This run uses the IHP SG13G2 PDK with a modified .lib file. The gates' delay, capacitance and power values were changed, so the results differ from those of the original IHP SG13G2. The other PDK files (.lef, .gds, wire RC) are unchanged.

### src/rtl/instr_fetch_unit.sv
`default_nettype none
// ============================================================================
// Module   : instr_fetch_unit
// Purpose  : Fetch front-end. Owns the fetch PC, issues one outstanding word
//            fetch over req/gnt/rvalid, buffers words in a small FWFT prefetch
//            FIFO and hands {instruction, PC} to decode. Redirects flush the
//            FIFO and discard stale in-flight responses.
// Revision : 1.0 - initial release
// ============================================================================
module instr_fetch_unit #(
  parameter logic [31:0] RESET_PC = 32'h0000_0000,
  parameter int          DEPTH    = 2
) (
  input  logic        clk,
  input  logic        reset_n,
  output logic        imem_req,
  output logic [31:0] imem_addr,
  input  logic        imem_gnt,
  input  logic        imem_rvalid,
  input  logic [31:0] imem_rdata,
  output logic        inst_valid,
  output logic [31:0] inst_data,
  output logic [31:0] inst_pc,
  input  logic        inst_ready,
  input  logic        redirect,
  input  logic [31:0] redirect_pc
);

  localparam int c_PTR_W = (DEPTH > 1) ? $clog2(DEPTH) : 1;
  localparam int c_CNT_W = $clog2(DEPTH + 1);
  localparam logic [c_CNT_W-1:0] c_DEPTH = c_CNT_W'(DEPTH);

  typedef enum logic [1:0] {
    S_IDLE  = 2'd0,
    S_REQ   = 2'd1,
    S_WAIT  = 2'd2,
    S_DRAIN = 2'd3
  } state_t;

  state_t             r_state;
  logic [31:0]        r_fetch_pc;
  logic [31:0]        r_req_pc;
  logic [31:0]        r_mem_data [DEPTH];
  logic [31:0]        r_mem_pc   [DEPTH];
  logic [c_PTR_W-1:0] r_rd_ptr;
  logic [c_PTR_W-1:0] r_wr_ptr;
  logic [c_CNT_W-1:0] r_count;
  logic [31:0]        r_head_data;
  logic [31:0]        r_head_pc;

  logic               w_grant;
  logic               w_push;
  logic               w_pop;
  logic [31:0]        w_redirect_pc;
  logic [c_CNT_W-1:0] w_cnt_after_pop;
  logic [c_CNT_W-1:0] w_cnt_next;
  logic [c_PTR_W-1:0] w_rd_next;
  logic [31:0]        w_next_head_data;
  logic [31:0]        w_next_head_pc;

  assign imem_req      = (r_state == S_REQ) && (r_count < c_DEPTH);
  assign imem_addr     = r_fetch_pc;
  assign inst_valid    = (r_count != '0);
  assign inst_data     = r_head_data;
  assign inst_pc       = r_head_pc;

  assign w_grant       = imem_req & imem_gnt;
  // A response arriving together with a redirect belongs to the old stream.
  assign w_push        = (r_state == S_WAIT) & imem_rvalid & ~redirect;
  assign w_pop         = inst_valid & inst_ready;
  assign w_redirect_pc = {redirect_pc[31:2], 2'b00};

  assign w_cnt_after_pop = r_count - c_CNT_W'(w_pop);
  assign w_cnt_next      = w_cnt_after_pop + c_CNT_W'(w_push);
  assign w_rd_next       = r_rd_ptr + c_PTR_W'(w_pop);

  // Next head: if the FIFO drains to empty this cycle, only the incoming word can be the head.
  always_comb begin
    w_next_head_data = r_mem_data[w_rd_next];
    w_next_head_pc   = r_mem_pc[w_rd_next];
    if (w_cnt_after_pop == '0) begin
      w_next_head_data = imem_rdata;
      w_next_head_pc   = r_req_pc;
    end
  end

  // Fetch FSM: PC sequencing, single outstanding request, redirect handling.
  always_ff @(posedge clk or negedge reset_n) begin
    if (!reset_n) begin
      r_state    <= S_IDLE;
      r_fetch_pc <= RESET_PC;
      r_req_pc   <= RESET_PC;
    end else begin
      case (r_state)
        S_IDLE: begin
          r_state <= S_REQ;
          if (redirect) r_fetch_pc <= w_redirect_pc;
        end
        S_REQ: begin
          if (redirect) begin
            // A granted request is already in flight; its response must be drained.
            r_fetch_pc <= w_redirect_pc;
            r_state    <= w_grant ? S_DRAIN : S_REQ;
          end else if (w_grant) begin
            r_req_pc   <= r_fetch_pc;
            r_fetch_pc <= r_fetch_pc + 32'd4;
            r_state    <= S_WAIT;
          end
        end
        S_WAIT: begin
          if (redirect) r_fetch_pc <= w_redirect_pc;
          if (imem_rvalid)   r_state <= S_REQ;
          else if (redirect) r_state <= S_DRAIN;
        end
        S_DRAIN: begin
          if (redirect)    r_fetch_pc <= w_redirect_pc;
          if (imem_rvalid) r_state    <= S_REQ;
        end
        default: r_state <= S_IDLE;
      endcase
    end
  end

  // FIFO control and registered head; head holds its value while the FIFO is empty.
  always_ff @(posedge clk or negedge reset_n) begin
    if (!reset_n) begin
      r_rd_ptr    <= '0;
      r_wr_ptr    <= '0;
      r_count     <= '0;
      r_head_data <= '0;
      r_head_pc   <= '0;
    end else if (redirect) begin
      r_rd_ptr <= '0;
      r_wr_ptr <= '0;
      r_count  <= '0;
    end else begin
      r_rd_ptr <= w_rd_next;
      r_wr_ptr <= r_wr_ptr + c_PTR_W'(w_push);
      r_count  <= w_cnt_next;
      if (w_cnt_next != '0) begin
        r_head_data <= w_next_head_data;
        r_head_pc   <= w_next_head_pc;
      end
    end
  end

  // FIFO storage; contents are only meaningful below the count.
  always_ff @(posedge clk) begin
    if (w_push) begin
      r_mem_data[r_wr_ptr] <= imem_rdata;
      r_mem_pc[r_wr_ptr]   <= r_req_pc;
    end
  end

endmodule
`default_nettype wire

### config.mk
export PLATFORM = ihp-sg13g2
export DESIGN_NAME = instr_fetch_unit
export DESIGN_NICKNAME = d
export VERILOG_FILES = /design/src/rtl/instr_fetch_unit.sv
export SDC_FILE = /design/constraint.sdc
export NUM_CORES = 1
export LEC_CHECK = 0
export ABC_CLOCK_PERIOD_IN_PS = 1600
export BUFFER_PORTS_ARGS = -buffer_cell sg13g2_buf_2
export CORE_AREA = 18 18 289 292
export DETAILED_ROUTE_END_ITERATION = 10
export DIE_AREA = 0 0 307 310
export GPL_TIMING_DRIVEN = 0
export LIB_FILES = /design/modified/sg13g2_stdcell_typ_1p20V_25C.lib
export PLACE_DENSITY = 0.54
export SYNTH_ARGS = -nofsm -noshare
export SYNTH_HDL_FRONTEND = slang
export SYNTH_SLANG_ARGS = --single-unit
### constraint.sdc
create_clock -name clk -period 1.6 [get_ports clk]
set_clock_uncertainty 0.2 [all_clocks]
set_input_delay 0.16 -clock clk [delete_from_list [all_inputs] [get_ports clk]]
set_output_delay 0.16 -clock clk [all_outputs]
set_load 0.02 [all_outputs]
### ihp-sg13g2_excerpts/config.mk
# From ihp-sg13g2/config.mk (excerpt)
# A value set with ?= is a default, which the design's own settings replace.
export DONT_USE_CELLS += \
sg13g2_lgcp_1 \
sg13g2_sighold \
sg13g2_slgcp_1 \
sg13g2_dfrbp_2
export MIN_ROUTING_LAYER    ?= Metal2
export MAX_ROUTING_LAYER    ?= Metal5
### ihp-sg13g2_excerpts/tech.lef
# From ihp-sg13g2/lef/sg13g2_tech.lef (excerpt)
LAYER Metal2
  TYPE ROUTING ;
  DIRECTION VERTICAL ;
  PITCH 0.48 ;
  WIDTH 0.20 ;
END Metal2
LAYER Metal3
  TYPE ROUTING ;
  DIRECTION HORIZONTAL ;
  PITCH 0.42 ;
  WIDTH 0.20 ;
END Metal3
LAYER Metal4
  TYPE ROUTING ;
  DIRECTION VERTICAL ;
  PITCH 0.48 ;
  WIDTH 0.20 ;
END Metal4
LAYER Metal5
  TYPE ROUTING ;
  DIRECTION HORIZONTAL ;
  PITCH 0.42 ;
  WIDTH 0.20 ;
END Metal5
# From ihp-sg13g2/lef/sg13g2_stdcell.lef (excerpt)
SITE CoreSite
  CLASS CORE ;
  SIZE 0.48 BY 3.78 ;
END CoreSite
### ihp-sg13g2_excerpts/setRC.tcl
# From ihp-sg13g2/setRC.tcl (excerpt)
# Resistance in kohm and capacitance in pF, per um of wire. Final timing uses extracted values instead.
set_layer_rc -layer Metal2 -resistance 2.53519E-03 -capacitance 1.69121E-04
set_layer_rc -layer Metal3 -resistance 1.54329E-03 -capacitance 1.82832E-04
set_layer_rc -layer Metal4 -resistance 6.31424E-04 -capacitance 1.66454E-04
set_layer_rc -layer Metal5 -resistance 6.84051E-04 -capacitance 8.57431E-05
set_wire_rc -signal -resistance 2.07259E-03 -capacitance 1.73072E-04
set_wire_rc -clock -resistance 2.48603E-03 -capacitance 1.44812E-04
### ihp-sg13g2_excerpts/modified/cells.lib
/* Modified .lib (not the original IHP SG13G2 values) */
/* An excerpt, not the whole library; the values are the modified ones that the flow read. Cells:
   for some kinds of gate, the type with the most total area after synthesis of the first run. It
   also covers part of the worst setup path after synthesis of the first run. Delay tables are given
   for some arcs of that path, cut to the rows and columns near its slews and loads. Where several
   tables fit an arc's edges, the slowest sets its delay; tables that set no delay on this path are
   left out. The other tables are samples, cut to their first index points. Everything else is left
   out. */
/* /design/modified/sg13g2_stdcell_typ_1p20V_25C.lib (modified) */
library (sg13g2_stdcell_typ_1p20V_25C) {
  delay_model : table_lookup;
  capacitive_load_unit (1,pf);
  leakage_power_unit : "1pW";
  time_unit : "1ns";
  voltage_unit : "1V";
  nom_voltage : 1.2;
  power_lut_template (POWER_7x7ds1) {
    variable_1 : input_transition_time;
    variable_2 : total_output_net_capacitance;
  }
  lu_table_template (TIMING_DELAY_7x7ds1) {
    variable_1 : input_net_transition;
    variable_2 : total_output_net_capacitance;
  }
  power_lut_template (passive_POWER_7x1ds1) {
    variable_1 : input_transition_time;
  }
  cell (sg13g2_a22oi_1) {
    area : 10.8486;
    cell_leakage_power : 48.6028;
    pin (Y) {
      direction : "output";
      function : "!((A1*A2)+(B1*B2))";
      timing () {
        related_pin : "A1";
        timing_sense : negative_unate;
        timing_type : combinational;
        cell_rise (TIMING_DELAY_7x7ds1) {
          index_1 ("0.0186, 0.0966");
          index_2 ("0.001, 0.0234");
          values ( \
            "0.0556976, 0.191116", \
            "0.0844888, 0.225422" \
          );
        }
      }
    }
    pin (A1) {
      direction : "input";
      capacitance : 0.0026691;
      rise_capacitance : 0.00264929;
      fall_capacitance : 0.00268892;
    }
    pin (A2) {
      direction : "input";
      capacitance : 0.00266229;
      rise_capacitance : 0.00270647;
      fall_capacitance : 0.00261812;
    }
    pin (B1) {
      direction : "input";
      capacitance : 0.00261257;
      rise_capacitance : 0.00273054;
      fall_capacitance : 0.0024946;
    }
    pin (B2) {
      direction : "input";
      capacitance : 0.00259324;
      rise_capacitance : 0.00264776;
      fall_capacitance : 0.00253872;
    }
  }
  cell (sg13g2_and2_1) {
    area : 9.072;
    cell_leakage_power : 59.1723;
    pin (X) {
      direction : "output";
      function : "(A*B)";
      timing () {
        related_pin : "A";
        timing_sense : positive_unate;
        timing_type : combinational;
        cell_rise (TIMING_DELAY_7x7ds1) {
          index_1 ("0.0186, 0.0966, 0.174");
          index_2 ("0.001, 0.0234, 0.039");
          values ( \
            "0.053701, 0.109416, 0.144816", \
            "0.0797746, 0.136278, 0.171616", \
            "0.0968849, 0.154058, 0.189579" \
          );
        }
      }
    }
    pin (A) {
      direction : "input";
      capacitance : 0.00264426;
      rise_capacitance : 0.00264614;
      fall_capacitance : 0.00264237;
    }
    pin (B) {
      direction : "input";
      capacitance : 0.00263756;
      rise_capacitance : 0.00269308;
      fall_capacitance : 0.00258205;
    }
  }
  cell (sg13g2_buf_16) {
    area : 45.36;
    cell_leakage_power : 498.74;
    pin (X) {
      direction : "output";
      function : "A";
      timing () {
        related_pin : "A";
        timing_sense : positive_unate;
        timing_type : combinational;
        cell_fall (TIMING_DELAY_7x7ds1) {
          index_1 ("0.0186, 0.0966, 0.174");
          index_2 ("0.001, 0.3744");
          values ( \
            "0.0713289, 0.146403", \
            "0.113177, 0.189713", \
            "0.140963, 0.219806" \
          );
        }
      }
      internal_power () {
        related_pin : "A";
        rise_power (POWER_7x7ds1) {
          index_1 ("0.0186, 0.0966");
          index_2 ("0.001, 0.3744, 0.624");
          values ( \
            "0.0666552, 0.0741762, 0.0746775", \
            "0.0656071, 0.0708273, 0.0725598" \
          );
        }
      }
    }
    pin (A) {
      direction : "input";
      capacitance : 0.0150039;
      rise_capacitance : 0.0152555;
      fall_capacitance : 0.0147523;
    }
  }
  cell (sg13g2_buf_8) {
    area : 23.5872;
    pin (X) {
      direction : "output";
      function : "A";
      timing () {
        related_pin : "A";
        timing_sense : positive_unate;
        timing_type : combinational;
        cell_rise (TIMING_DELAY_7x7ds1) {
          index_1 ("0.0186, 0.0966");
          index_2 ("0.001, 0.1872, 0.312");
          values ( \
            "0.0631336, 0.145443, 0.195013", \
            "0.105857, 0.189495, 0.238897" \
          );
        }
      }
    }
    pin (A) {
      direction : "input";
      capacitance : 0.00753789;
      rise_capacitance : 0.00766379;
      fall_capacitance : 0.00741199;
    }
  }
  cell (sg13g2_dfrbpq_1) {
    area : 48.9888;
    cell_leakage_power : 173.575;
    pin (Q) {
      direction : "output";
      function : "IQ";
      timing () {
        related_pin : "CLK";
        timing_sense : non_unate;
        timing_type : rising_edge;
        cell_fall (TIMING_DELAY_7x7ds1) {
          index_1 ("0.0186, 0.0966");
          index_2 ("0.001, 0.0234, 0.039");
          values ( \
            "0.103371, 0.140109, 0.1633", \
            "0.128569, 0.165392, 0.188674" \
          );
        }
      }
    }
    pin (CLK) {
      direction : "input";
      capacitance : 0.0026035;
      rise_capacitance : 0.00279119;
      fall_capacitance : 0.00238453;
      internal_power () {
        rise_power (passive_POWER_7x1ds1) {
          index_1 ("0.0186, 0.0966, 0.174");
          values ( \
            "0.015576, 0.0150313, 0.0150685" \
          );
        }
      }
    }
    pin (D) {
      direction : "input";
      capacitance : 0.00133444;
      rise_capacitance : 0.00132496;
      fall_capacitance : 0.00134394;
    }
    pin (RESET_B) {
      direction : "input";
      capacitance : 0.00478146;
      rise_capacitance : 0.00479079;
      fall_capacitance : 0.00477368;
    }
    ff (IQ,IQN) {
      clear : "RESET_B'";
      clocked_on : "CLK";
      next_state : "D";
    }
  }
  cell (sg13g2_inv_1) {
    area : 5.4432;
    cell_leakage_power : 48.5125;
    pin (Y) {
      direction : "output";
      function : "!(A)";
      timing () {
        related_pin : "A";
        timing_sense : negative_unate;
        timing_type : combinational;
        cell_rise (TIMING_DELAY_7x7ds1) {
          index_1 ("0.0186, 0.0966");
          index_2 ("0.001, 0.0234, 0.039");
          values ( \
            "0.0185082, 0.0764072, 0.115323", \
            "0.0358501, 0.114641, 0.155108" \
          );
        }
      }
    }
    pin (A) {
      direction : "input";
      capacitance : 0.00275275;
      rise_capacitance : 0.00280243;
      fall_capacitance : 0.00270308;
    }
  }
  cell (sg13g2_mux2_1) {
    area : 18.144;
    cell_leakage_power : 105.926;
    pin (X) {
      direction : "output";
      function : "(!S*A0)+(S*A1)";
      timing () {
        related_pin : "A0";
        timing_sense : positive_unate;
        timing_type : combinational;
        cell_fall (TIMING_DELAY_7x7ds1) {
          index_1 ("0.0186, 0.0966, 0.174");
          index_2 ("0.001, 0.0234, 0.039");
          values ( \
            "0.101073, 0.178481, 0.217457", \
            "0.133934, 0.212476, 0.251647", \
            "0.15883, 0.23973, 0.27921" \
          );
        }
      }
      internal_power () {
        related_pin : "S";
        rise_power (POWER_7x7ds1) {
          index_1 ("0.0186, 0.0966, 0.174");
          index_2 ("0.001, 0.0234, 0.039");
          values ( \
            "0.0124352, 0.0129566, 0.0129943", \
            "0.01231, 0.012805, 0.012885", \
            "0.0122673, 0.0126653, 0.0127497" \
          );
        }
      }
    }
    pin (A0) {
      direction : "input";
      capacitance : 0.00272494;
      rise_capacitance : 0.00276655;
      fall_capacitance : 0.00268332;
    }
    pin (A1) {
      direction : "input";
      capacitance : 0.00282692;
      rise_capacitance : 0.00286836;
      fall_capacitance : 0.00278547;
    }
    pin (S) {
      direction : "input";
      capacitance : 0.0049493;
      rise_capacitance : 0.00499466;
      fall_capacitance : 0.00490395;
    }
  }
  cell (sg13g2_nand4_1) {
    area : 10.8864;
    cell_leakage_power : 68.6788;
    pin (Y) {
      direction : "output";
      function : "!(A*B*C*D)";
      timing () {
        related_pin : "A";
        timing_sense : negative_unate;
        timing_type : combinational;
        cell_rise (TIMING_DELAY_7x7ds1) {
          index_1 ("0.0186, 0.0966");
          index_2 ("0.001, 0.0234");
          values ( \
            "0.0188055, 0.0626192", \
            "0.0362425, 0.0924586" \
          );
        }
      }
    }
    pin (A) {
      direction : "input";
      capacitance : 0.00272748;
      rise_capacitance : 0.00275735;
      fall_capacitance : 0.0026976;
    }
    pin (B) {
      direction : "input";
      capacitance : 0.00285982;
      rise_capacitance : 0.00295163;
      fall_capacitance : 0.00276801;
    }
    pin (C) {
      direction : "input";
      capacitance : 0.00287762;
      rise_capacitance : 0.0029815;
      fall_capacitance : 0.00277373;
    }
    pin (D) {
      direction : "input";
      capacitance : 0.00284937;
      rise_capacitance : 0.00296521;
      fall_capacitance : 0.00273355;
    }
  }
  cell (sg13g2_nor2_1) {
    area : 7.2576;
    cell_leakage_power : 48.9249;
    pin (Y) {
      direction : "output";
      function : "!(A+B)";
      timing () {
        related_pin : "A";
        timing_sense : negative_unate;
        timing_type : combinational;
        cell_rise (TIMING_DELAY_7x7ds1) {
          index_1 ("0.0186, 0.0966");
          index_2 ("0.001, 0.0234, 0.039");
          values ( \
            "0.0436258, 0.179834, 0.273204", \
            "0.068235, 0.212202, 0.305886" \
          );
        }
      }
    }
    pin (A) {
      direction : "input";
      capacitance : 0.00258458;
      rise_capacitance : 0.00256035;
      fall_capacitance : 0.0026088;
    }
    pin (B) {
      direction : "input";
      capacitance : 0.0024812;
      rise_capacitance : 0.00254385;
      fall_capacitance : 0.00241854;
    }
  }
  cell (sg13g2_o21ai_1) {
    area : 9.072;
    cell_leakage_power : 64.5864;
    pin (Y) {
      direction : "output";
      function : "!((A1+A2)*B1)";
      timing () {
        related_pin : "A2";
        timing_sense : negative_unate;
        timing_type : combinational;
        cell_rise (TIMING_DELAY_7x7ds1) {
          index_1 ("0.0186, 0.0966, 0.174");
          index_2 ("0.001, 0.0234, 0.039");
          values ( \
            "0.0502961, 0.186073, 0.278413", \
            "0.0755918, 0.216713, 0.309356", \
            "0.0933461, 0.246644, 0.339663" \
          );
        }
      }
    }
    pin (A1) {
      direction : "input";
      capacitance : 0.0034727;
      rise_capacitance : 0.00356811;
      fall_capacitance : 0.00337729;
    }
    pin (A2) {
      direction : "input";
      capacitance : 0.00344082;
      rise_capacitance : 0.00363337;
      fall_capacitance : 0.00324827;
    }
    pin (B1) {
      direction : "input";
      capacitance : 0.00330592;
      rise_capacitance : 0.00339861;
      fall_capacitance : 0.00321323;
    }
  }
  cell (sg13g2_or4_1) {
    area : 14.5152;
    cell_leakage_power : 76.9476;
    pin (X) {
      direction : "output";
      function : "(A+B+C+D)";
      timing () {
        related_pin : "A";
        timing_sense : positive_unate;
        timing_type : combinational;
        cell_rise (TIMING_DELAY_7x7ds1) {
          index_1 ("0.0186, 0.0966, 0.174");
          index_2 ("0.001, 0.0234, 0.039");
          values ( \
            "0.0479605, 0.0974056, 0.128777", \
            "0.0785473, 0.127884, 0.159266", \
            "0.0996833, 0.149897, 0.181164" \
          );
        }
      }
    }
    pin (A) {
      direction : "input";
      capacitance : 0.00201852;
      rise_capacitance : 0.0020288;
      fall_capacitance : 0.00200825;
    }
    pin (B) {
      direction : "input";
      capacitance : 0.00194778;
      rise_capacitance : 0.00197516;
      fall_capacitance : 0.00192041;
    }
    pin (C) {
      direction : "input";
      capacitance : 0.00192222;
      rise_capacitance : 0.00196199;
      fall_capacitance : 0.00188247;
    }
    pin (D) {
      direction : "input";
      capacitance : 0.00185819;
      rise_capacitance : 0.00193952;
      fall_capacitance : 0.00177685;
    }
  }
  cell (sg13g2_tiehi) {
    area : 7.2576;
    cell_leakage_power : 39.4849;
    pin (L_HI) {
      direction : "output";
      function : "1";
    }
  }
  cell (sg13g2_xnor2_1) {
    area : 14.5152;
    pin (Y) {
      direction : "output";
      function : "!(A^B)";
      timing () {
        related_pin : "B";
        timing_sense : positive_unate;
        timing_type : combinational;
        when : "A";
        cell_rise (TIMING_DELAY_7x7ds1) {
          index_1 ("0.0966, 0.174");
          index_2 ("0.001, 0.0234");
          values ( \
            "0.0902979, 0.151796", \
            "0.109511, 0.171814" \
          );
        }
      }
    }
    pin (A) {
      direction : "input";
      capacitance : 0.00449743;
      rise_capacitance : 0.00452398;
      fall_capacitance : 0.00447088;
    }
    pin (B) {
      direction : "input";
      capacitance : 0.00407065;
      rise_capacitance : 0.00408769;
      fall_capacitance : 0.00405361;
    }
  }
  cell (sg13g2_xor2_1) {
    area : 14.5152;
    cell_leakage_power : 90.5603;
    pin (X) {
      direction : "output";
      function : "(A^B)";
    }
    pin (A) {
      direction : "input";
      capacitance : 0.00459622;
      rise_capacitance : 0.00465092;
      fall_capacitance : 0.0045415;
    }
    pin (B) {
      direction : "input";
      capacitance : 0.00410849;
      rise_capacitance : 0.00417342;
      fall_capacitance : 0.00404356;
    }
  }
}
# results with the modified .lib
# After elaboration in Yosys (flattened, before gate mapping)
# Memory sizes are Yosys's and may differ from the RTL's.
# Cells that the tools add are included.
[word_totals] register_bits=134 ramBits=128 inputBits=70 out_inout_bits=98 wordCells=56 n_memories=2
[memory_table] memory="r_mem_data" depth=2 width=32 rd=1 rd_ports_with_merged_regs=0 wr=1 line_no="43" rtl="logic [31:0] r_mem_data [DEPTH];"
[memory_table] memory="r_mem_pc" depth=2 width=32 rd=1 rd_ports_with_merged_regs=0 wr=1 line_no="44" rtl="logic [31:0] r_mem_pc [DEPTH];"
[op_classes] add_sub_neg=5 n_lt_le_gt_ge=1 n_eq_ne=7 mux=18 bitwise_logic=5 reduce_logical=10
[op_table] cell="$mux 32" count=5
[op_table] cell="$pmux 32 s2" count=1
[op_table] cell="$add 32x3->32 const B" count=1
[op_table] cell="$mux 2" count=7
[op_table] cell="$pmux 2 s4" count=1
[op_table] cell="$ne 3x3->1 const B" count=2
[op_table] cell="$reduce_and 3->1" count=2
[op_table] cell="$and 1x1->1" count=4
[op_table] cell="$eq 2x2->1 const B" count=2
[op_table] cell="$logic_not 2->1" count=2
[op_table] cell="$mux 1" count=4
[op_table] cell="$reduce_and 2->1" count=2
[op_table] cell="$reduce_bool 2->1" count=2
[op_table] cell="$reduce_or 3->1" count=1
[op_table] cell="$add 1x1->1" count=2
[op_table] cell="$add 2x1->2" count=1
[op_table] cell="$eq 2x1->1 const B" count=1
[op_table] cell="$lt 2x2->1 const B" count=1
[op_table] cell="$ne 2x1->1 const B" count=1
[op_table] cell="$ne 2x2->1 const B" count=1
[op_table] cell="$sub 2x1->2" count=1
[op_table] cell="$logic_and 1x1->1" count=1
[op_table] cell="$not 1->1" count=1

# Depth between registers and ports, before layout
# Gate-level depths: netlist of the first run.
[logic_depth] ltp_word=6 depth_mapped=8 depth_no_buf=5

# Least setup slack after synthesis of the first run
# OpenSTA, ideal clock, no wires.
[synth_timing] path_type="reg2reg" start="register r_count[1]" end="register r_head_pc[29], in the netlist inst_pc[29]" setup_time_ns=0.082 t_arrival_ns=1.042 required_time_ns=1.318 path_slack_ns=0.276 stages_incl_launch_ff=9 n_path_buf=3 period_less_slack_ns=1.324 path_cell_list="dfrbpq_1 > buf_16 > o21ai_1 > xnor2_1 > buf_8 > buf_16 > mux2_1 > mux2_1 > mux2_1"
[synth_via] elab_chain_len=6 elab_cells_between_ends=10 cone_classes="add/sub (3); mux (1); bitwise (1); reduce/logical (4); memory (1)"
[synth_rtl] element="from (decl)" line_no="47" rtl="logic [c_CNT_W-1:0] r_count;"
[synth_rtl] element="from (signal assigned)" line_no="139" rtl="r_count <= w_cnt_next;"
[synth_rtl] element="$reduce_bool 2->1" line_no="63" rtl="assign inst_valid = (r_count != '0);"
[synth_rtl] element="$and 1x1->1" line_no="70" rtl="assign w_pop = inst_valid & inst_ready;"
[synth_rtl] element="$sub 2x1->2" line_no="73" rtl="assign w_cnt_after_pop = r_count - c_CNT_W'(w_pop);"
[synth_rtl] element="$add 2x1->2" line_no="74" rtl="assign w_cnt_next = w_cnt_after_pop + c_CNT_W'(w_push);"
[synth_rtl] element="$reduce_bool 2->1" line_no="140" rtl="if (w_cnt_next != '0) begin"
[synth_rtl] element="$reduce_and 2->1 (no source line)"
[synth_rtl] element="to (signal assigned)" line_no="142" rtl="r_head_pc <= w_next_head_pc;"
[synth_rtl] element="to (decl)" line_no="49" rtl="logic [31:0] r_head_pc;"
# Parallel ways exist; a longest one is shown, timed or not.
# A chain may end at the register's enable or synchronous reset.

# Final worst setup path of the first run
[layout_timing] start="register r_state[1]" end="register r_count[1]"
[layout_via] elab_chain_len=5
[layout_rtl] element="from (decl)" line_no="40" rtl="state_t r_state;"
[layout_rtl] element="from (signal assigned)" line_no="103" rtl="r_state <= w_grant ? S_DRAIN : S_REQ;"
[layout_rtl] element="$eq 2x2->1" line_no="69" rtl="assign w_push = (r_state == S_WAIT) & imem_rvalid & ~redirect;"
[layout_rtl] element="$and 1x1->1 (2 in a row)" line_no="69"
[layout_rtl] element="$add 2x1->2" line_no="74"
[layout_rtl] element="$mux 2" line_no="132" rtl="end else if (redirect) begin"
# No other way between the ends.

# The excerpt's cells in the synthesized netlist of the first run
[synth_cells_by_type] lib_cell="dfrbpq_1" count=252 area_um2=12345.2
[synth_cells_by_type] lib_cell="mux2_1" count=337 area_um2=6114.5
[synth_cells_by_type] lib_cell="buf_16" count=9 area_um2=408.2
[synth_cells_by_type] lib_cell="o21ai_1" count=38 area_um2=344.7
[synth_cells_by_type] lib_cell="nand4_1" count=20 area_um2=217.7
[synth_cells_by_type] lib_cell="nor2_1" count=25 area_um2=181.4
[synth_cells_by_type] lib_cell="buf_8" count=6 area_um2=141.5
[synth_cells_by_type] lib_cell="and2_1" count=15 area_um2=136.1
[synth_cells_by_type] lib_cell="a22oi_1" count=10 area_um2=108.5
[synth_cells_by_type] lib_cell="xor2_1" count=5 area_um2=72.6
[synth_cells_by_type] lib_cell="inv_1" count=13 area_um2=70.8
[synth_cells_by_type] lib_cell="xnor2_1" count=4 area_um2=58.1
[synth_cells_by_type] lib_cell="or4_1" count=3 area_um2=43.5
[synth_cells_by_type] lib_cell="tiehi" count=1 area_um2=7.3
[synth_cells_by_type] lib_cell="other types (23)" count=154 area_um2=1576.7
[synth_cells_by_type] lib_cell="all cells" count=892 area_um2=21826.9

# Cell delays on the worst setup path before layout of the first run
# OpenSTA, ideal clock, no wires.
[synth_path_start] path_type="reg2reg" launch_clock_arrival_ns=0.0000
[synth_path_arcs] lib_cell="dfrbpq_1" arc="CLK to Q" edges="rise to fall" input_slew_ns=0.0000 output_load_pF=0.0148 arc_delay_ns=0.1199 out_arrival_ns=0.1199
[synth_path_arcs] lib_cell="buf_16" arc="A to X" edges="fall to fall" input_slew_ns=0.0361 output_load_pF=0.0209 arc_delay_ns=0.0848 out_arrival_ns=0.2046
[synth_path_arcs] lib_cell="o21ai_1" arc="A2 to Y" edges="fall to rise" input_slew_ns=0.0232 output_load_pF=0.0077 arc_delay_ns=0.0926 out_arrival_ns=0.2973
[synth_path_arcs] lib_cell="xnor2_1" arc="B to Y" edges="rise to rise" input_slew_ns=0.0968 output_load_pF=0.0077 arc_delay_ns=0.1086 out_arrival_ns=0.4059
[synth_path_arcs] lib_cell="buf_8" arc="A to X" edges="rise to rise" input_slew_ns=0.0926 output_load_pF=0.1065 arc_delay_ns=0.1510 out_arrival_ns=0.5569
[synth_path_arcs] lib_cell="buf_16" arc="A to X" edges="rise to rise" input_slew_ns=0.0761 output_load_pF=0.0500 arc_delay_ns=0.1057 out_arrival_ns=0.6626
[synth_path_arcs] lib_cell="mux2_1" arc="S to X" edges="rise to fall" input_slew_ns=0.0326 output_load_pF=0.0027 arc_delay_ns=0.1555 out_arrival_ns=0.8181
[synth_path_arcs] lib_cell="mux2_1" arc="A0 to X" edges="fall to fall" input_slew_ns=0.0357 output_load_pF=0.0027 arc_delay_ns=0.1141 out_arrival_ns=0.9322
[synth_path_arcs] lib_cell="mux2_1" arc="A0 to X" edges="fall to fall" input_slew_ns=0.0359 output_load_pF=0.0013 arc_delay_ns=0.1096 out_arrival_ns=1.0418
[synth_path_end] t_arrival_ns=1.0418 required_time_ns=1.3181 path_slack_ns=0.2763

# results with the modified .lib
==> reports/metrics.yaml, run 1 <==
outcome:
  status: "completed"
clocking:
  cts_tree: "done"
  cts_root_buf: "buf_8"
  htree_num_levels: 3
  insertion_delay_ps: 340
  clockBufferDepth: 3
  cts.clk_slew.worst_paths_ps: 30
  clkSinkCount: 252
  cts_inserted_buffers: 41
yosys:
  synth_simple_gate_area_share_pct: 5.75
  synthMuxAreaShare_pct: 28.3
  syn-cell-area_sq_um: 21800
  synth.distinct_cells: 37
  ys_ff_latch: 252
  ys_warn_count: 1
  yosysSeqAreaShare_pct: 56.6
  synth_comb_area_leader: "multiplexers"
  synth_compound_area_share_pct: 3.03
  synth_ff_type: "dfrbpq_1"
  synth.avg_cell_area_sq_um: 24.5
  syn_inst: 892
  synth-xor-area-share_pct: 0.599
grt:
  grt_max_degree: 9
  grt_pass1_wl_um: 71000
  antenna_found_initial: 0
  grt_usage_pct: 6.60
  grt_pass1_vias: 9009
  overflow: 0
min_path:
  min_delay_path_depth: 5
  holdCritPathClass: "primary input to flop"
  hold_end: "r_state[1]"
  min_from: "imem_gnt"
setup_path:
  r2r_slack_ps: 80
  required_ps: 1650
  crit_arrival_ps: 1570
  reg2reg_depth: 7
  start_kind: "flop"
  cp-end-kind: "flop"
  critPathKind: "flop to flop"
  rr_endpoint: "r_count[1]"
  r2r_start: "r_state[1]"
  critPathMaxFanout: 4
flow_run:
  drv_cap: 0
sta:
  worst_pin_slew_ps: 347
  setup_viol: 0
  finalCriticalPeriod_ps: 1520
  rsz0062_at_grt: "false"
  slew_headroom_pct: 86.2
  final.period_utilization_pct: 95.2
  fmax_ghz: 0.657
  hold_viol_final: 0
  whs_ps: 14.4
  slew_viol_final: 0
  drv_fanout: 0
cells_and_area:
  synthToLayoutAreaGrowth_pct: 27.7
  utilization_pct: 37.8
  mostFrequentLayoutCells: "337 x mux2_1, 251 x dfrbpq_1, 212 x buf_2"
  final_area_sq_um: 27900
  fin_nets: 1435
  num_antenna_cells: 0
  post_route_cells_drive_above_1_share_pct: 23.3
  final_common_cell: "mux2_1"
  final_cells: 1364
routing:
  wl_per_cell_um: 35.7
  wl_metal4_um: 818
  ant_nets: 0
  wl_metal2_um: 25400
  vias: 8073
  wirelength_um: 48700
  drt_iter0_drc: 312
  dr_wl_metal3_um: 22500
  via_per_inst: 5.92
  dr.pass1.iters: 6
  drc: 0
die:
  die_area_sq_um: 95200
  num_rows: 72
  nWellTaps: 0
  start_util_pct: 29.6
  die_w_um: 307
  core_area_sq_um: 73700
  die_y_um: 310
  ios: 168
placement:
  place_area_sq_um: 24700
  post-dp-hpwl_um: 37200
  port-buffer-count: 160
  dp_cells: 1250
  globalplace.congestion: 0.511
pwr:
  leakage_nw: 1980
  ir_drop_mv: 7.16
  pwr_density_cell_nw_per_um2: 904
  total_power_mw: 25.2
==> critical path: stages, from the launching register on <==
cell           delay [ps]
dfrbpq_1              130
nand2_1                40
or2_1                 100
nand2_1                30
dlygate4sd3_1         410
a21oi_1                60
nor2_1                 50
dlygate4sd3_1         410
==> layer usage <==
layer,vias up,track usage [%],part of all wire (%)
Metal3,99,11.2,46
Metal1,4223,-,-
Metal4,0,0.198,1.7
Metal5,-,0,0
Metal2,3751,15.3,52
==> power breakdown <==
group	internal [mW]	total (mW)	switching [mW]
sequential	15.6	16.3	0.747
clock	3.02	4.79	1.77
combinational	2.50	4.12	1.62
==> layout make-up <==
cell class / count / area, sq um
Buffer: 76 / 1140
Clock buffer: 41 / 1660
Clock inverter: 1 / 10.9
Fill cell: 4467 / 45800
Inverter: 13 / 70.8
Multi-Input combinational cell: 547 / 8220
Sequential cell: 252 / 12300
Tie cell: 128 / 929
Timing Repair Buffer: 306 / 3500
==> state kept, by name, summed over array words and instances (netlist names) <==
register    flops
imem_addr      30
inst_data      32
inst_pc        30
r_count         2
r_mem_data     64
r_mem_pc       60
r_rd_ptr        1
r_req_pc       30
r_state         2
r_wr_ptr        1
==> cells in the mapped netlist (5+ instances only) <==
master      n  area [sq um]
mux2_1    337          6110
dfrbpq_1  252         12300
o21ai_1    38           345
buf_2      32           290
nor2_1     25           181
nand2_1    22           160
nand4_1    20           218
buf_1      16           116
and2_1     15           136
buf_4      15           218
nand3_1    14           127
inv_1      13          70.8
a22oi_1    10           108
a21oi_1     9          81.6
buf_16      9           408
a221oi_1    6          87.1
buf_8       6           142
nor3_1      6          54.4
nand2b_1    5          45.4
xor2_1      5          72.6
==> logic make-up (layout without fill, tap and decap cells) <==
kind of cell	count (synthesis)	after routing
AO/OA/AOI/OAI	66	66
AND/OR/NAND/NOR	132	132
XOR/XNOR	9	9
other	2	128
flip-flops	252	252
buffers and inverters	91	437
multiplexers	340	340
==> worst max-delay path by stage <==
stage | start | endpoint | slack, ps | depth (start not counted)
global route | r_state[1] | r_count[1] | 2 | 7
detailed placement | r_count[1] | inst_data[29] | -790 | 10
floorplan | r_count[1] | inst_pc[29] | 280 | 8
finish | r_state[1] | r_count[1] | 80 | 7
global placement | reset_n | inst_pc[18] | -850 | 1
CTS | r_state[1] | r_req_pc[20] | 1 | 7
==> stage by stage <==
stage	worst slack [ps]	setup TNS (ps)
2_1_floorplan	276	0
5_1_grt	2.00	0
4_1_cts	1.33	0
3_3_place_gp	-855	-94770
3_5_place_dp	-791	-61190
6_report	77.5	0
==> repair_timing <==
item,in CTS,in global routing
hold endpoints to repair,131,0
setup buffers,2,2
hold buffers,70,0
setup endpoints to repair,164,101
pin swaps,2,2
gates cloned,0,0
gates resized for setup,60,16
Power figures use the tool's default switching activity.
==> run 2: changes to the inputs <==
- CORE_AREA: 18 18 289 292 -> 18 18 213 216
- DIE_AREA: 0 0 307 310 -> 0 0 231 234
- PLACE_DENSITY: 0.54 -> 0.89
# results with the modified .lib
==> run 2 against run 1 <==
Effect of this change: sequential cell count did not move; global-route usage increased by 4.7 points; hold slack improved by 17 ps; combinational power is 2% higher; critical path depth increased by 1; wire length decreased by 3.8%; clock power decreased by 1%; first-iteration DRC count increased by 97%; via count increased by 6.3%; highest routed layer is now Metal5.
==> reports/metrics.yaml, run 2 (synthesized netlist as in run 1, its figures left out) <==
outcome:
  status: "completed"  # unchanged
clocking:
  cts_inserted_buffers: 41  # unchanged
  cts_tree: "done"  # unchanged
  cts.clk_slew.worst_paths_ps: 30  # about the same
  htree_num_levels: 3  # unchanged
  clockBufferDepth: 3  # unchanged
  clkSinkCount: 252  # unchanged
  insertion_delay_ps: 320  # was 340 ps
  cts_root_buf: "buf_8"  # unchanged
die:
  die_w_um: 231  # was 307 um
  start_util_pct: 57.1  # was 29.6%
  core_area_sq_um: 38200  # was 73700 sq um
  ios: 168  # unchanged
  die_area_sq_um: 54100  # was 95200 sq um
  num_rows: 52  # was 72
  nWellTaps: 0  # unchanged
  die_y_um: 234  # was 310 um
sta:
  slew_headroom_pct: 86.3  # was 86.2%
  worst_pin_slew_ps: 343  # was 347 ps
  whs_ps: 31.0  # was 14.4 ps
  finalCriticalPeriod_ps: 1530  # was 1520 ps
  fmax_ghz: 0.652  # was 0.657 GHz
  slew_viol_final: 0  # unchanged
  setup_viol: 0  # unchanged
  final.period_utilization_pct: 95.9  # was 95.2%
  rsz0062_at_grt: "false"  # unchanged
  drv_fanout: 0  # unchanged
  hold_viol_final: 0  # unchanged
pwr:
  leakage_nw: 512  # was 1980 nW
  pwr_density_cell_nw_per_um2: 908  # was 904 nW/um^2
  ir_drop_mv: 19.1  # was 7.16 mV
  total_power_mw: 25.3  # was 25.2 mW
flow_run:
  drv_cap: 0  # unchanged
cells_and_area:
  final_common_cell: "mux2_1"  # unchanged
  top_register: "r_mem_data"  # unchanged
  multiInputGateArea_sq_um: 8230  # was 8220 sq um
  final_area_sq_um: 27900  # about the same
  n_fill_cell: 1412  # was 4467
  post_route_cells_drive_above_1_share_pct: 23.1  # was 23.3%
  mostFrequentLayoutCells: "337 x mux2_1, 251 x dfrbpq_1, 215 x buf_2"  # was 337 x mux2_1, 251 x dfrbpq_1, 212 x buf_2
  largest_reg_flops: 64  # unchanged
  fin_nets: 1437  # was 1435
  num_antenna_cells: 0  # unchanged
  register_area_sq_um: 12300  # unchanged
  synthToLayoutAreaGrowth_pct: 27.7  # about the same
grt:
  antenna_found_initial: 0  # unchanged
  grt_usage_pct: 11.3  # was 6.60%
  grt_max_degree: 9  # unchanged
  overflow: 0  # unchanged
  grt_pass1_wl_um: 70600  # was 71000 um
  grt_pass1_vias: 9059  # was 9009
setup_path:
  cp-end-kind: "flop"  # unchanged
  start_kind: "flop"  # unchanged
  crit_arrival_ps: 1560  # was 1570 ps
  critPathKind: "flop to flop"  # unchanged
  critPathMaxFanout: 8  # was 4
  required_ps: 1630  # was 1650 ps
routing:
  drt_iter0_drc: 616  # was 312
  wl_per_cell_um: 34.3  # was 35.7 um
  wirelength_um: 46800  # was 48700 um
  dr.pass1.iters: 5  # was 6
  drc: 0  # unchanged
  via_per_inst: 6.28  # was 5.92
  ant_nets: 0  # unchanged
  vias: 8579  # was 8073
placement:
  port-buffer-count: 160  # unchanged
  place_area_sq_um: 24700  # about the same
  post-dp-hpwl_um: 32700  # was 37200 um
  globalplace.congestion: 0.546  # was 0.511
min_path:
  holdCritPathClass: "primary input to flop"  # unchanged
run 2: changes by cell type in the layout (fill, tap and decap cells not counted):
cell	before	now
buf_1	49	53
nor2b_2	0	1
dlygate4sd3_1	70	71
buf_16	45	44
buf_8	17	22
buf_4	30	20
nor2b_1	1	0
buf_2	212	215
run 2: where the power goes:
part	internal (mW)	total (mW)	switching, mW
registers	15.6	16.4	0.831
logic	2.51	4.21	1.70
clock network	3.02	4.72	1.70
run 2: what timing repair did:
item | 4_1_cts | 5_1_grt
setup endpoints to repair | 127 | 151
resized for setup | 42 | 24
setup buffers | 1 | 5
pin swaps | 1 | 3
hold endpoints to repair | 131 | 3
hold buffers | 70 | 1
run 2: worst paths after layout:
path / from / to / slack, ps / depth (start not counted)
max: imem_addr[11] / imem_addr[28] / 70 / 8
min: redirect / r_req_pc[29] / 30 / 5
max reg2reg: imem_addr[11] / imem_addr[28] / 70 / 8
min reg2reg: r_count[0] / r_count[1] / 30 / 2
max in group asynchronous: reset_n / r_req_pc[17] / 150 / 6
min in group asynchronous: reset_n / inst_data[8] / 110 / 2
run 2: metrics by stage:
step	worst slack, ps	util, %	instances	TNS [ps]
after global routing	0.896	73.0	1366	0
final	65.2	73.0	1366	0
after floorplan	276	-	1018	0
after detailed placement	-741	64.6	1248	-51960
after CTS	-9.01	72.5	1361	-9.01
after global placement	-670	63.3	1178	-76230
run 2: routing by layer:
layer / routed length, um / share of wire [%] / GRT usage, %
Metal5: 18 / 0.038 / 0
Metal4: 2300 / 4.9 / 0.520
Metal3: 19600 / 42 / 17.0
Metal2: 24900 / 53 / 29.0
run 2: critical path, cell delays in order (launching register included):
cell	delay, ps
dfrbpq_1	130
buf_2	130
nand4_1	130
nor4_2	260
buf_8	150
buf_2	130
nand4_1	110
xor2_1	120
o21ai_1	90
run 2: final cells by class:
| cell class | instances | share of cell area, % |
|---|---|---|
| Buffer | 77 | 4.07 |
| Clock buffer | 41 | 5.97 |
| Clock inverter | 1 | 0.0390 |
| Inverter | 13 | 0.254 |
| Multi-Input combinational cell | 547 | 29.5 |
| Sequential cell | 252 | 44.3 |
| Tie cell | 128 | 3.33 |
| Timing Repair Buffer | 307 | 12.6 |
